## config.mk

```make
export PLATFORM = asap7
export DESIGN_NAME = kab_key_debouncer
export DESIGN_NICKNAME = d
export VERILOG_FILES = /design/src/rtl/kab_key_debouncer.sv
export SDC_FILE = /design/constraint.sdc
export NUM_CORES = 1
export LEC_CHECK = 0
export ABC_CLOCK_PERIOD_IN_PS = 975
export BUFFER_PORTS_ARGS = -buffer_cell BUFx2_ASAP7_75t_R
export CORE_MARGIN = 0.5
export CORE_UTILIZATION = 50
export CORNER = TC
export DETAILED_ROUTE_END_ITERATION = 6
export PLACE_DENSITY = 0.75
export SYNTH_ARGS = -nofsm -noshare
export SYNTH_HDL_FRONTEND = slang
export SYNTH_SLANG_ARGS = --single-unit
```

## constraint.sdc

```tcl
# times in ps, capacitances in fF
create_clock -name clock -period 975 [get_ports clock]
set_clock_uncertainty 15 [all_clocks]
set_input_delay 146.25 -clock clock [delete_from_list [all_inputs] [get_ports clock]]
set_output_delay 146.25 -clock clock [all_outputs]
set_load 5 [all_outputs]
```

## src/rtl/kab_key_debouncer.sv

```systemverilog
// Kabeta N-channel key conditioner: 2-flop sync, per-key debounce FSM, sticky press flags, irq.
// Optional hold-to-repeat events are compiled in when KEY_AUTOREPEAT_EN is defined.
module kab_key_debouncer #(
  parameter int NUM_KEYS        = 9,
  parameter int DEBOUNCE_CYCLES = 1000000,
  parameter int REPEAT_DELAY    = 25000000,
  parameter int REPEAT_PERIOD   = 5000000,
  parameter bit KEY_ACTIVE_LOW  = 1'b1
) (
  input  logic                clock,
  input  logic                reset,
  input  logic [NUM_KEYS-1:0] keys,
  input  logic [NUM_KEYS-1:0] ack,
  output logic [NUM_KEYS-1:0] keyState,
  output logic [NUM_KEYS-1:0] pressPend,
  output logic                irq
);

  localparam int CW = $clog2(DEBOUNCE_CYCLES + 1);
  localparam logic [CW-1:0] CNT_LAST = CW'(DEBOUNCE_CYCLES - 1);
  localparam logic [NUM_KEYS-1:0] RELEASED_RAW = KEY_ACTIVE_LOW ? '1 : '0;

  typedef enum logic [1:0] {
    IDLE,
    PRESS_WAIT,
    HELD,
    RELEASE_WAIT
  } keyFsm_t;

  if (NUM_KEYS < 1 || NUM_KEYS > 32) begin : gBadNumKeys
    $error("kab_key_debouncer: NUM_KEYS must be 1..32");
  end
  if (DEBOUNCE_CYCLES < 2) begin : gBadDebounce
    $error("kab_key_debouncer: DEBOUNCE_CYCLES must be >= 2");
  end
  if (REPEAT_DELAY < 1 || REPEAT_PERIOD < 1) begin : gBadRepeat
    $error("kab_key_debouncer: REPEAT_DELAY and REPEAT_PERIOD must be >= 1");
  end

  logic [NUM_KEYS-1:0] syncA;
  logic [NUM_KEYS-1:0] syncB;
  logic [NUM_KEYS-1:0] pressed;
  logic [NUM_KEYS-1:0] pendNext;

  // Synchroniser idles at the released raw level so reset never looks like a press.
  always_ff @(posedge clock or posedge reset) begin
    if (reset) begin
      syncA <= RELEASED_RAW;
      syncB <= RELEASED_RAW;
    end else begin
      syncA <= keys;
      syncB <= syncA;
    end
  end

  assign pressed = KEY_ACTIVE_LOW ? ~syncB : syncB;

  for (genvar k = 0; k < NUM_KEYS; k++) begin : gKey
    keyFsm_t       state;
    keyFsm_t       stateNext;
    logic [CW-1:0] cnt;
    logic [CW-1:0] cntNext;
    logic [CW-1:0] cntInc;
    logic          level;
    logic          levelNext;
    logic          pressEvent;
    logic          repeatEvent;
    logic          pend;

    always_ff @(posedge clock or posedge reset) begin
      if (reset) begin
        state <= IDLE;
        cnt   <= '0;
        level <= 1'b0;
      end else begin
        state <= stateNext;
        cnt   <= cntNext;
        level <= levelNext;
      end
    end

    // Any sample disagreeing with the pending direction restarts the window from zero.
    always_comb begin
      stateNext  = state;
      cntNext    = cnt;
      levelNext  = level;
      pressEvent = 1'b0;
      cntInc     = cnt + CW'(1);
      case (state)
        IDLE: begin
          if (pressed[k]) begin
            stateNext = PRESS_WAIT;
            cntNext   = '0;
          end
        end
        PRESS_WAIT: begin
          if (!pressed[k]) begin
            stateNext = IDLE;
            cntNext   = '0;
          end else if (cntInc == CNT_LAST) begin
            stateNext  = HELD;
            cntNext    = '0;
            levelNext  = 1'b1;
            pressEvent = 1'b1;
          end else begin
            cntNext = cntInc;
          end
        end
        HELD: begin
          if (!pressed[k]) begin
            stateNext = RELEASE_WAIT;
            cntNext   = '0;
          end
        end
        RELEASE_WAIT: begin
          if (pressed[k]) begin
            stateNext = HELD;
            cntNext   = '0;
          end else if (cntInc == CNT_LAST) begin
            stateNext = IDLE;
            cntNext   = '0;
            levelNext = 1'b0;
          end else begin
            cntNext = cntInc;
          end
        end
        default: begin
          stateNext = IDLE;
          cntNext   = '0;
          levelNext = 1'b0;
        end
      endcase
    end

`ifdef KEY_AUTOREPEAT_EN
    localparam int RPT_MAX = (REPEAT_DELAY > REPEAT_PERIOD) ? REPEAT_DELAY : REPEAT_PERIOD;
    localparam int RW = $clog2(RPT_MAX + 1);

    logic [RW-1:0] rptCnt;
    logic [RW-1:0] rptCntNext;
    logic [RW-1:0] rptInc;
    logic          rptFirstDone;
    logic          rptFirstNext;
    logic          enterHeld;

    assign enterHeld = (stateNext == HELD) && (state != HELD);

    always_ff @(posedge clock or posedge reset) begin
      if (reset) begin
        rptCnt       <= '0;
        rptFirstDone <= 1'b0;
      end else begin
        rptCnt       <= rptCntNext;
        rptFirstDone <= rptFirstNext;
      end
    end

    // Repeat timer runs only while steadily held; release bounces pause it and re-entry restarts it.
    always_comb begin
      rptCntNext   = rptCnt;
      rptFirstNext = rptFirstDone;
      repeatEvent  = 1'b0;
      rptInc       = rptCnt + RW'(1);
      if (enterHeld) begin
        rptCntNext   = '0;
        rptFirstNext = 1'b0;
      end else if (state == HELD && pressed[k]) begin
        if (!rptFirstDone) begin
          if (rptInc == RW'(REPEAT_DELAY)) begin
            repeatEvent  = 1'b1;
            rptCntNext   = '0;
            rptFirstNext = 1'b1;
          end else begin
            rptCntNext = rptInc;
          end
        end else if (rptInc == RW'(REPEAT_PERIOD)) begin
          repeatEvent = 1'b1;
          rptCntNext  = '0;
        end else begin
          rptCntNext = rptInc;
        end
      end
    end
`else
    assign repeatEvent = 1'b0;
`endif

    // A new event beats an acknowledge landing on the same edge.
    assign pendNext[k] = (pend & ~ack[k]) | pressEvent | repeatEvent;

    always_ff @(posedge clock or posedge reset) begin
      if (reset) begin
        pend <= 1'b0;
      end else begin
        pend <= pendNext[k];
      end
    end

    assign keyState[k]  = level;
    assign pressPend[k] = pend;
  end

  // Registered so the interrupt line cannot glitch while flags set and clear together.
  always_ff @(posedge clock or posedge reset) begin
    if (reset) begin
      irq <= 1'b0;
    end else begin
      irq <= |pendNext;
    end
  end

endmodule

```

* Word level (Yosys, flattened, before mapping)
Index checks and enable logic that the tools add are counted.
** Storage, ports and cells
- Flip-flop bits (word level) :: 235
- Bits of input ports :: 20
- Output and inout bits :: 19
- Word-level logic and storage cells :: 419
** Cells by class
- $add $sub $neg :: 9
- Equality and inequality tests :: 108
- Muxes and demuxes :: 189
- Bitwise logic cells :: 28
- Reduce and logical (&&, ||, !) cells :: 46
** Operators with widths (number)
- $mux 20 :: 45
- $pmux 20 s4 :: 9
- $add 20x1->20 const B :: 9
- $eq 20x20->1 const B :: 9
- $mux 2 :: 54
- $ne 2x2->1 const B :: 54
- $pmux 2 s4 :: 9
- $mux 1 :: 63
- $ne 3x3->1 const B :: 18
- $reduce_and 5->1 :: 9
- $eq 2x2->1 const B :: 18
- $reduce_and 4->1 :: 9
- $eq 2x1->1 const B :: 9
- $logic_not 2->1 :: 9
- $pmux 1 s2 :: 9
- $reduce_and 2->1 :: 9
- $reduce_bool 2->1 :: 9
- $and 1x1->1 :: 9
- $not 1->1 :: 9
- $not 9->9 :: 1
- $or 1x1->1 :: 9
- $reduce_or 9->1 :: 1

* Logic depth before layout (Yosys ltp)
Gate-level depths: netlist of run 1.
- Word-level depth :: 7
- Gate-level depth with buffers :: 11
- Mapped depth without buffers :: 8

* Least setup slack after synthesis of run 1
No wires, ideal clock.
- Path type :: register -> register
- Start :: register gKey[0].cnt[3]
- End :: register gKey[0].state[1]
- Setup time :: 18.7 ps
- Arrival time :: 421.5 ps
- Data required time :: 941.3 ps
- Setup slack :: 519.8 ps
- Stages on the path, launching flop included :: 12
- Path buffers :: 3
- Period minus slack after synthesis :: 455.2 ps
- Cell sequence :: DFFASRHQNx1 > OR4x1 > OR3x1 > BUFx3 > OR5x1 > XNOR2x2 > AND3x2 > NOR2x1 > BUFx3 > BUFx2 > OAI21x1 > AND2x2
** Between the ends
- Word-level cells in the longest chain between the ends :: 4
- Elaborated cells between the ends (all ways) :: 5
- Classes of those cells :: add/sub (1); eq/ne (3); reduce/logical (1)
** Ends and longest elaborated chain
- from (decl) :: RTL line 61 : logic [CW-1:0] cnt;
- from (signal assigned) :: RTL line 77 : cnt <= cntNext;
- $add 20x1->20 (*) :: RTL line 88 : cntInc = cnt + CW'(1);
- $eq 20x20->1 (*) :: RTL line 100, 119
- $ne 3x3->1 (no line)
- $reduce_and 4->1 (no line) (*)
- to (signal assigned) :: RTL line 76 : state <= stateNext;
- to (decl) :: RTL line 59 : keyFsm_t state;
Every way passes the cells marked *; elsewhere a longest branch is shown, timed or not.
A chain may end at the register's enable or synchronous reset.

* Worst setup path after layout of run 1
- Start :: register gKey[0].cnt[2]
- End :: register gKey[0].cnt[5]
** Between the ends
- Word-level cells in the longest chain between the ends :: 5
- Elaborated cells between the ends (all ways) :: 6
- Classes of those cells :: add/sub (1); eq/ne (1); mux (4)
** Ends and longest elaborated chain
- $add 20x1->20 (*) :: RTL line 88
- $eq 20x20->1 :: RTL line 100, 119
- $mux 20 (*) :: RTL line 100, 119
- $mux 20, on equally long branches :: RTL line 116, 97
- $pmux 20 s4 (*) :: RTL line 89 : case (state)
Marks and branches as above.

==> impl_metrics.ini, run 1 <==
[synth]
yosys-top-cells-count = 235 x DFFASRHQNx1, 195 x INVx1, 173 x AO21x1
synth-seq-cells = 235
synthXorXnorAreaFrac_pct = 2.82
synth_ff_type = DFFASRHQNx1
synthSimpleGateAreaFrac_pct = 21.8
yosysSeqAreaShare_pct = 44.5
post-synth-top-count-cell = DFFASRHQNx1
synth_area_leader_cell = DFFASRHQNx1
syn-cell-area_um2 = 200
synth_area_leaders = DFFASRHQNx1 45%, AO21x1 7.6%, OAI21x1 4.8%, OA21x2 4.6%, INVx1 4.3%
synthAdderAreaFrac_pct = 0
ys_types = 44
synth_top_area_share_pct = 44.5
synth_cells = 1449
synth-async-reset-ratio_pct = 100
synth_compound_area_share_pct = 23.5
yosys_warnings = 1
synth_comb_area_leader = compound AO/OA/AOI/OAI gates
avgSynthCellArea_um2 = 0.138

[worst_setup_path]
worst_setup_path_start_kind = flip-flop
critical-path-slowest-cell = OA211x2
critPathTopFamily = simple AND/OR/NAND/NOR gates
r2r_slack_ps = 432
max_stage_delay_ps = 77
cp-end-kind = flip-flop
timing.rr.start = gKey[0].cnt[2]$_DFFE_PP0P_
path_cells = OR4x1, OR3x1, OR5x1, XNOR2x2, AND3x2, NOR2x1, OA211x2, AO221x1
reg2reg_depth = 8
path_class = flip-flop to flip-flop
worstPathArrival_ps = 626
rr_endpoint = gKey[0].cnt[5]$_DFFE_PP0P_
critPathRequiredTime_ps = 1058
worstPathMaxFanout = 29
path_buf_inv = 0
critical_path_depth = 8

[global_routing]
grt_busiest_layer = M2
gr-usage-all-layers_pct = 9.29
first_global_vias = 12600
use_m3_pct = 19.5
m4_usage_pct = 1.68
overflow = 0
m2_usage_pct = 22.7
grt_first_pass_wirelength_um = 5640
grt_max_degree = 116

[pwr]
p_clk_share_pct = 44.5
combPwrFrac_pct = 20.9
peakVddDrop_v = 0.00124
switching_power_mw = 0.209
power_density_mw_per_mm2 = 2830
p_seq_share_pct = 34.6
leakage_nw = 158
p_int_mw = 0.415
switching_share_pct = 33.5

[drt]
ant_nets = 0
vias = 13800
route.m4.wl_um = 252
firstDrtPassIters = 4
wl_per_cell_um = 1.83
first_iter_violations = 445
drt-m2-wl_um = 1300
m3_length_um = 1760
drc_errors = 0
wirelength_um = 3390
viasPerCell = 7.48

[floorplanning]
io-pin-count = 39
rows = 73
chipWidth_um = 21.0
initial_core_util_pct = 50.9
die_area_um2 = 441
die_h_um = 21.0
core-area_um2 = 393

[min_path]
hold_start = syncA[8]$_DFF_PP1_
worstHoldEndpoint = syncB[8]$_DFF_PP1_
hold_path_class = flip-flop to flip-flop
min_path_cells = 1

[clocking]
clk_latency_ps = 104
cts.sinks = 235
htreeDepth = 1
cts_root_buf = BUFx4
cts_hold_buf = 0
clkTransAtPathRegs_ps = 16
postCtsSetupRepairBufs = 0
cts_tree = done
clockBufferDepth = 3
numCtsBuffers = 30
cts_resized = 0

[timing]
rsz0062_at_grt = no
slew_violations = 0
tns_ps = 0
setup_viol = 0
finalCriticalPeriod_ps = 543
slew_headroom_pct = 38.8
fmax_ghz = 1.84
worstMarginPinSlew_ps = 196
finalCritPeriodShare_pct = 55.7
hold_violations = 0

[cells_and_area]
nNetsFinal = 1700
drive_gt1_share_pct = 19.1
diodes = 0
postLayoutCoreUtil_pct = 56.2
synthToLayoutAreaGrowth_pct = 10.4
fin_area_um2 = 221

[place]
dpl-instance-area_um2 = 212
hpwl_um = 2290
portBuffers = 38
gp_congestion = 0.553

[flow_run]
maxCapViolCount = 0

[run_status]
status = finished, final reports clean
==> layout by cell type (no fill, tap or decap), drive strengths merged, types with 2 or more instances in the layout <==
master | Yosys | final
AND2 | 29 | 29
OR5 | 27 | 27
OAI22 | 13 | 13
TIEHI | 1 | 235
AOI211 | 5 | 5
AO21 | 179 | 179
OR2 | 51 | 51
NOR3 | 10 | 10
OA211 | 8 | 8
OA31 | 2 | 2
NAND2 | 55 | 55
AND3 | 55 | 55
OA21 | 90 | 90
OAI21 | 82 | 82
NOR2 | 54 | 54
AO221 | 8 | 8
DFFASRHQN | 235 | 235
AO22 | 6 | 6
AND5 | 11 | 11
XNOR2 | 24 | 24
AO32 | 39 | 39
OR4 | 58 | 58
INV | 196 | 198
XOR2 | 11 | 11
AOI21 | 8 | 8
OR3 | 85 | 85
BUF | 75 | 92
AND4 | 25 | 25
AOI22 | 3 | 3
==> state kept, by name, summed over array words and instances, names as in the netlist <==
name,flops
gKey.cnt,180
gKey.level,9
gKey.pend,9
gKey.state,18
irq,1
syncA,9
syncB,9
==> through the flow <==
step	setup WS [ps]	hold WS, ps	power, mW	std cells
2_1_floorplan	351	31.6	0.345	1683
3_3_place_gp	445	32.1	0.348	1794
3_5_place_dp	436	32.2	0.350	1794
4_1_cts	433	22.4	0.629	1849
5_1_grt	413	17.4	0.649	1849
6_report	432	25.9	0.624	1849
==> how the worst max path moves through the flow <==
| stage | startpoint | to | slack, ps |
|---|---|---|---|
| finish | gKey[0].cnt[2]$_DFFE_PP0P_ | gKey[0].cnt[5]$_DFFE_PP0P_ | 432 |
| global route | gKey[0].cnt[2]$_DFFE_PP0P_ | gKey[0].cnt[5]$_DFFE_PP0P_ | 413 |
| CTS | gKey[0].cnt[2]$_DFFE_PP0P_ | gKey[0].cnt[5]$_DFFE_PP0P_ | 433 |
| detailed placement | gKey[0].cnt[2]$_DFFE_PP0P_ | gKey[0].cnt[5]$_DFFE_PP0P_ | 436 |
| global placement | gKey[0].cnt[3]$_DFFE_PP0P_ | gKey[0].cnt[5]$_DFFE_PP0P_ | 445 |
| floorplan | reset | syncA[0]$_DFF_PP1_ | 351 |
==> cell type report <==
class                   instances  area, µm²
repair buffers                 40       3.00
tie cells                     235       10.3
clock inverters                 3      0.481
multi-input cells             942       96.3
well taps                     146       4.26
inverters                     196       8.66
clock buffers                  52       8.75
flip-flops and latches        235       89.1
fillers                      1958        172
==> worst register-to-register path: stages (launching register included) <==
cell	delay, ps
DFFASRHQNx1	72
OR4x1	62
OR3x1	60
OR5x1	70
XNOR2x2	37
AND3x2	36
NOR2x1	73
OA211x2	82
AO221x1	32
==> cells by family after synthesis <==
| kind of cell | after synthesis |
|---|---|
| xor gates and xnor gates | 35 |
| other | 1 |
| buffers and inverters | 271 |
| and+or+nand+nor | 461 |
| DFF | 235 |
| AOI/OAI and AO/OA | 446 |
==> routing by layer <==
metal / part of all wire (%) / up-vias
M1: - / 5334
M2: 38 / 7784
M3: 52 / 647
M4: 7.4 / 72
M5: 2.1 / 0
M6: 0 / 0
M7: 0 / -
==> power groups by stage <==
stage	logic (mW)	clock network, mW	registers (mW)
CTS	0.130	0.283	0.216
floorplan	0.137	0	0.209
global placement	0.128	0	0.220
finish	0.130	0.278	0.216
detailed placement	0.130	0	0.220
global route	0.138	0.293	0.217
No activity file was read; power rests on OpenSTA's default activity.
==> run 2, diff against run 1 <==
ABC_CLOCK_PERIOD_IN_PS = 500   (was 975)
PLACE_DENSITY = 0.72   (was 0.75)
clock period = 500 ps   (was 975 ps; I/O delays follow)
==> impl_metrics.ini, run 2 (synthesis gave the netlist of run 1 again) <==
[clocking]
clockBufferDepth = 3
cts_tree = done
clkTransAtPathRegs_ps = 15
cts.sinks = 235
cts_resized = 0
numCtsBuffers = 30
htreeDepth = 1
postCtsSetupRepairBufs = 0
cts_root_buf = BUFx4
cts_hold_buf = 50
clk_latency_ps = 103

[worst_setup_path]
timing.rr.start = gKey[8].cnt[3]$_DFFE_PP0P_
critPathRequiredTime_ps = 580
r2r_slack_ps = 21
path_class = flip-flop to flip-flop
cp-end-kind = flip-flop
reg2reg_depth = 8
worstPathMaxFanout = 7
rr_endpoint = irq$_DFF_PP0_
worstPathArrival_ps = 559
worst_setup_path_start_kind = flip-flop

[cells_and_area]
synthToLayoutAreaGrowth_pct = 13.2
num-fill-cells = 2118
fin_area_um2 = 227
reg_top3 = gKey.cnt (180), gKey.state (18)
drive_gt1_share_pct = 22.9
nNetsFinal = 1787
diodes = 0
final_cell_mix = 235 x DFFASRHQNx1, 235 x TIEHIx1, 194 x INVx1
regMostFlops = gKey.cnt
largest_reg_flops = 180

[pwr]
combPwrFrac_pct = 24.2
peakVddDrop_v = 0.00241
p_seq_share_pct = 34.2
p_int_mw = 0.787
switching_share_pct = 34.2
power_density_mw_per_mm2 = 5280
p_clk_share_pct = 41.6
switching_power_mw = 0.410
leakage_nw = 167

[drt]
wl_per_cell_um = 1.84
firstDrtPassIters = 4
first_iter_violations = 459
drc_errors = 0
viasPerCell = 7.45
wirelength_um = 3570
ant_nets = 0
vias = 14400

[timing]
slew_violations = 0
finalCriticalPeriod_ps = 479
fmax_ghz = 2.09
finalCritPeriodShare_pct = 95.8
setup_viol = 0
hold_violations = 0
worstMarginPinSlew_ps = 240
tns_ps = 0
rsz0062_at_grt = no
slew_headroom_pct = 25.1

[place]
portBuffers = 38
gp_congestion = 0.550
dpl-instance-area_um2 = 215
hpwl_um = 2480

[floorplanning]
die_h_um = 21.0
rows = 73
die_area_um2 = 441
io-pin-count = 39
chipWidth_um = 21.0
core-area_um2 = 393
initial_core_util_pct = 50.9

[global_routing]
overflow = 0
grt_max_degree = 111
first_global_vias = 12900
gr-usage-all-layers_pct = 9.77
grt_first_pass_wirelength_um = 5910

[flow_run]
maxCapViolCount = 0

[run_status]
status = finished, final reports clean

[min_path]
hold_path_class = input pin to asynchronous set/reset pin
-- run 2: power by group through the flow --
stage	combinational [mW]	sequential, mW	clock [mW]
global route	0.303	0.411	0.526
floorplan	0.266	0.407	0
global placement	0.278	0.416	0
finish	0.290	0.409	0.498
CTS	0.288	0.409	0.506
detailed placement	0.282	0.417	0
-- run 2: how the worst max path moves through the flow --
stage                                    start                      endpoint  depth (start not counted)
global route        gKey[8].cnt[3]$_DFFE_PP0P_                 irq$_DFF_PP0_                          8
global placement    gKey[8].cnt[3]$_DFFE_PP0P_                 irq$_DFF_PP0_                          8
CTS                 gKey[8].cnt[3]$_DFFE_PP0P_                 irq$_DFF_PP0_                          8
finish              gKey[8].cnt[3]$_DFFE_PP0P_                 irq$_DFF_PP0_                          8
floorplan           gKey[0].cnt[3]$_DFFE_PP0P_  gKey[0].state[1]$_DFFE_PP0P_                         11
detailed placement  gKey[8].cnt[3]$_DFFE_PP0P_                 irq$_DFF_PP0_                          8
-- run 2: layout make-up --
cell class / instances / area [µm²] / share of cell area [%]
multi-input combinational: 942 / 96.3 / 42.5
tap: 146 / 4.26 / 1.88
inverter: 196 / 8.66 / 3.82
sequential: 235 / 89.1 / 39.3
clock inverter: 4 / 0.306 / 0.135
clock buffer: 49 / 7.80 / 3.44
timing repair buffer: 127 / 9.90 / 4.37
tie: 235 / 10.3 / 4.54
-- run 2: routing by layer --
metal / vias up / track usage [%] / wire (µm)
M5: 0 / 1.55 / 75
M1: 5507 / - / -
M4: 80 / 1.54 / 267
M6: 0 / 0 / 0
M7: - / 0 / 0
M3: 661 / 20.6 / 1840
M2: 8162 / 24.1 / 1390
-- run 2: critical path, cell delays in order (launching register included) --
cell and delay, ps:
DFFASRHQNx1 72, OR4x1 66, OR4x1 66, OR4x1 52
XNOR2x2 37, OR4x1 36, OAI22x1 22, OR4x1 52
OR4x2 48
-- run 2: through the flow --
stage	total power, mW	cells	utilization, %	hold slack (ps)	setup slack [ps]
global route	1.24	1934	57.7	0.0309	10.4
floorplan	0.673	1683	-	31.6	44.8
detailed placement	0.698	1828	54.6	32.1	29.3
global placement	0.695	1828	54.6	32.0	30.4
finish	1.20	1934	57.7	4.34	21.1
CTS	1.20	1931	57.6	1.89	25.7
==> run 3, diff against run 2 <==
ABC_AREA = 1   (was unset)
==> impl_metrics.ini, run 3 <==
[run_status]
status = finished, final reports clean

[synth]
synth_area_leaders = DFFASRHQNx1 40%, NOR2x1 7.6%, XOR2x2 6.5%, NAND2x1 6.1%, OAI22x1 5.1%
synth_area_leader_cell = DFFASRHQNx1
synth_cells = 1551
synth_ff_type = DFFASRHQNx1
yosys-top-cells-count = 235 x DFFASRHQNx1, 235 x INVx1, 192 x NOR2x1
yosysSeqAreaShare_pct = 40.3
synth_top_area_share_pct = 40.3
ys_types = 36
yosys_warnings = 1
synth-async-reset-ratio_pct = 100
avgSynthCellArea_um2 = 0.142
synth-seq-cells = 235
syn-cell-area_um2 = 221

[drt]
viasPerCell = 6.86
ant_nets = 0
wl_per_cell_um = 1.75
firstDrtPassIters = 4
vias = 14000
drc_errors = 0
wirelength_um = 3570
first_iter_violations = 342

[global_routing]
overflow = 0
grt_first_pass_wirelength_um = 6040
first_global_vias = 13200
gr-usage-all-layers_pct = 9.10
grt_max_degree = 106

[timing]
hold_violations = 0
fmax_ghz = 2.21
finalCritPeriodShare_pct = 90.4
worstMarginPinSlew_ps = 271
slew_headroom_pct = 15.4
tns_ps = 0
slew_violations = 0
rsz0062_at_grt = no
setup_viol = 0
finalCriticalPeriod_ps = 452

[cells_and_area]
num-fill-cells = 2230
final_cell_mix = 235 x DFFASRHQNx1, 235 x TIEHIx1, 234 x INVx1
final_cells = 2045
regMostFlops = gKey.cnt
reg_top3 = gKey.cnt (180), gKey.state (18)
diodes = 0
fin_area_um2 = 248
nNetsFinal = 1889
drive_gt1_share_pct = 21.3
synthToLayoutAreaGrowth_pct = 12.1
postLayoutCoreUtil_pct = 56.8
largest_reg_flops = 180

[clocking]
clkTransAtPathRegs_ps = 16
cts_root_buf = BUFx4
htreeDepth = 1
cts_tree = done
cts.sinks = 235
numCtsBuffers = 30
clk_latency_ps = 105
clockBufferDepth = 3
cts_resized = 0

[pwr]
power_density_mw_per_mm2 = 5440
peakVddDrop_v = 0.00320
leakage_nw = 168

[worst_setup_path]
worstPathArrival_ps = 526
worst_setup_path_start_kind = flip-flop
worstPathMaxFanout = 12
path_cells = NOR2x1, NAND3x1, NOR2x2, NAND2x2, XNOR2x2, NAND2x1, NOR2x1, NAND3x1, NOR2x1, INVx2, NAND2x2, NAND2x1, OA21x2
cp-end-kind = flip-flop
max_stage_delay_ps = 78
path_class = flip-flop to flip-flop
critPathRequiredTime_ps = 574
critical-path-slowest-cell = DFFASRHQNx1
cpMostUsedCell = NOR2x1

[floorplanning]
io-pin-count = 39
core-area_um2 = 436
die_area_um2 = 485
rows = 77
die_h_um = 22.0
initial_core_util_pct = 50.7
chipWidth_um = 22.0

[flow_run]
maxCapViolCount = 0

[place]
dpl-instance-area_um2 = 235
place_inst = 1939
gp_congestion = 0.561
portBuffers = 38
hpwl_um = 2610

[min_path]
hold_path_class = input pin to flip-flop
==> run 3: changes by cell type after synthesis, moves of 42 or more <==
cell,previous run,this run
NOR2x1,54,192
OA21x2,90,14
XOR2x2,11,89
NAND2x1,55,155
OR4x1,57,5
OAI22x1,13,77
NAND3x1,1,45
OR2x2,51,9
OR3x1,84,16
AO21x1,173,34
==> run 3: power by group <==
part | switching [mW] | total, mW | internal [mW]
Clock | 0.202 | 0.517 | 0.315
Combinational | 0.244 | 0.364 | 0.120
Sequential | 0.0703 | 0.466 | 0.395
Total | 0.516 | 1.35 | 0.831
==> run 3: cells by family after synthesis <==
kind of cell	Yosys count	share of synthesized area (%)
AO/OA/AOI/OAI	299	16.4
AND/OR/NAND/NOR	620	29.0
flip-flops	235	40.3
buffers and inverters	292	6.74
other	1	0.0198
XOR/XNOR	104	7.55
==> run 3: metrics by stage <==
stage | total power [mW] | setup slack (ps) | hold WS, ps
global placement | 0.826 | 58.3 | 32.1
floorplan | 0.803 | 95.8 | 31.6
global route | 1.40 | 28.7 | 0.000305
detailed placement | 0.832 | 52.9 | 32.4
finish | 1.35 | 48.1 | 6.71
CTS | 1.36 | 50.0 | 0.232
==> run 3: path summary, 6_finish.rpt <==
| check | from | to | slack [ps] | cells after the start |
|---|---|---|---|---|
| min reg2reg | syncA[6]$_DFF_PP1_ | syncB[6]$_DFF_PP1_ | 27 | 1 |
| max in group asynchronous | reset | gKey[1].cnt[16]$_DFFE_PP0P_ | 277 | 5 |
| max reg2reg | gKey[1].cnt[0]$_DFFE_PP0P_ | gKey[1].cnt[0]$_DFFE_PP0P_ | 48 | 13 |
| max | gKey[1].cnt[0]$_DFFE_PP0P_ | gKey[1].cnt[0]$_DFFE_PP0P_ | 48 | 13 |
| min in group asynchronous | reset | gKey[8].pend$_DFF_PP0_ | 9 | 4 |
| min | ack[5] | gKey[5].pend$_DFF_PP0_ | 7 | 5 |
==> run 3: routing by layer <==
layer	global-route usage [%]	vias to the layer above	wire length, µm
M7	0	-	0
M6	0	0	0
M5	1.54	0	81
M4	1.50	66	261
M3	18.8	548	1800
M2	22.8	7935	1430
M1	-	5479	-
==> run 3: what timing repair did <==
action                                  4_1_cts  5_1_grt
hold endpoints to repair                     57       11
setup buffers                                 0        0
endpoints found under the setup margin        0        0
hold buffers                                 41       11
==> run 3: layout make-up <==
cell class              instances  area, µm²  area share [%]
multi-input cells            1023        117            47.2
flip-flops and latches        235       89.1            36.0
inverters                     242       10.8            4.35
tie cells                     235       10.3            4.15
clock buffers                  52       8.31            3.36
repair buffers                102       7.67            3.10
well taps                     154       4.49            1.81
clock inverters                 2      0.146          0.0589
==> run 3: critical path: cells and delay by family, from the launching register on <==
family / cells / cell delay, ps
xor+xnor: 1 / 42
simple gates: 10 / 241
flops: 1 / 78
buf+inv: 1 / 32
compound gates: 1 / 24
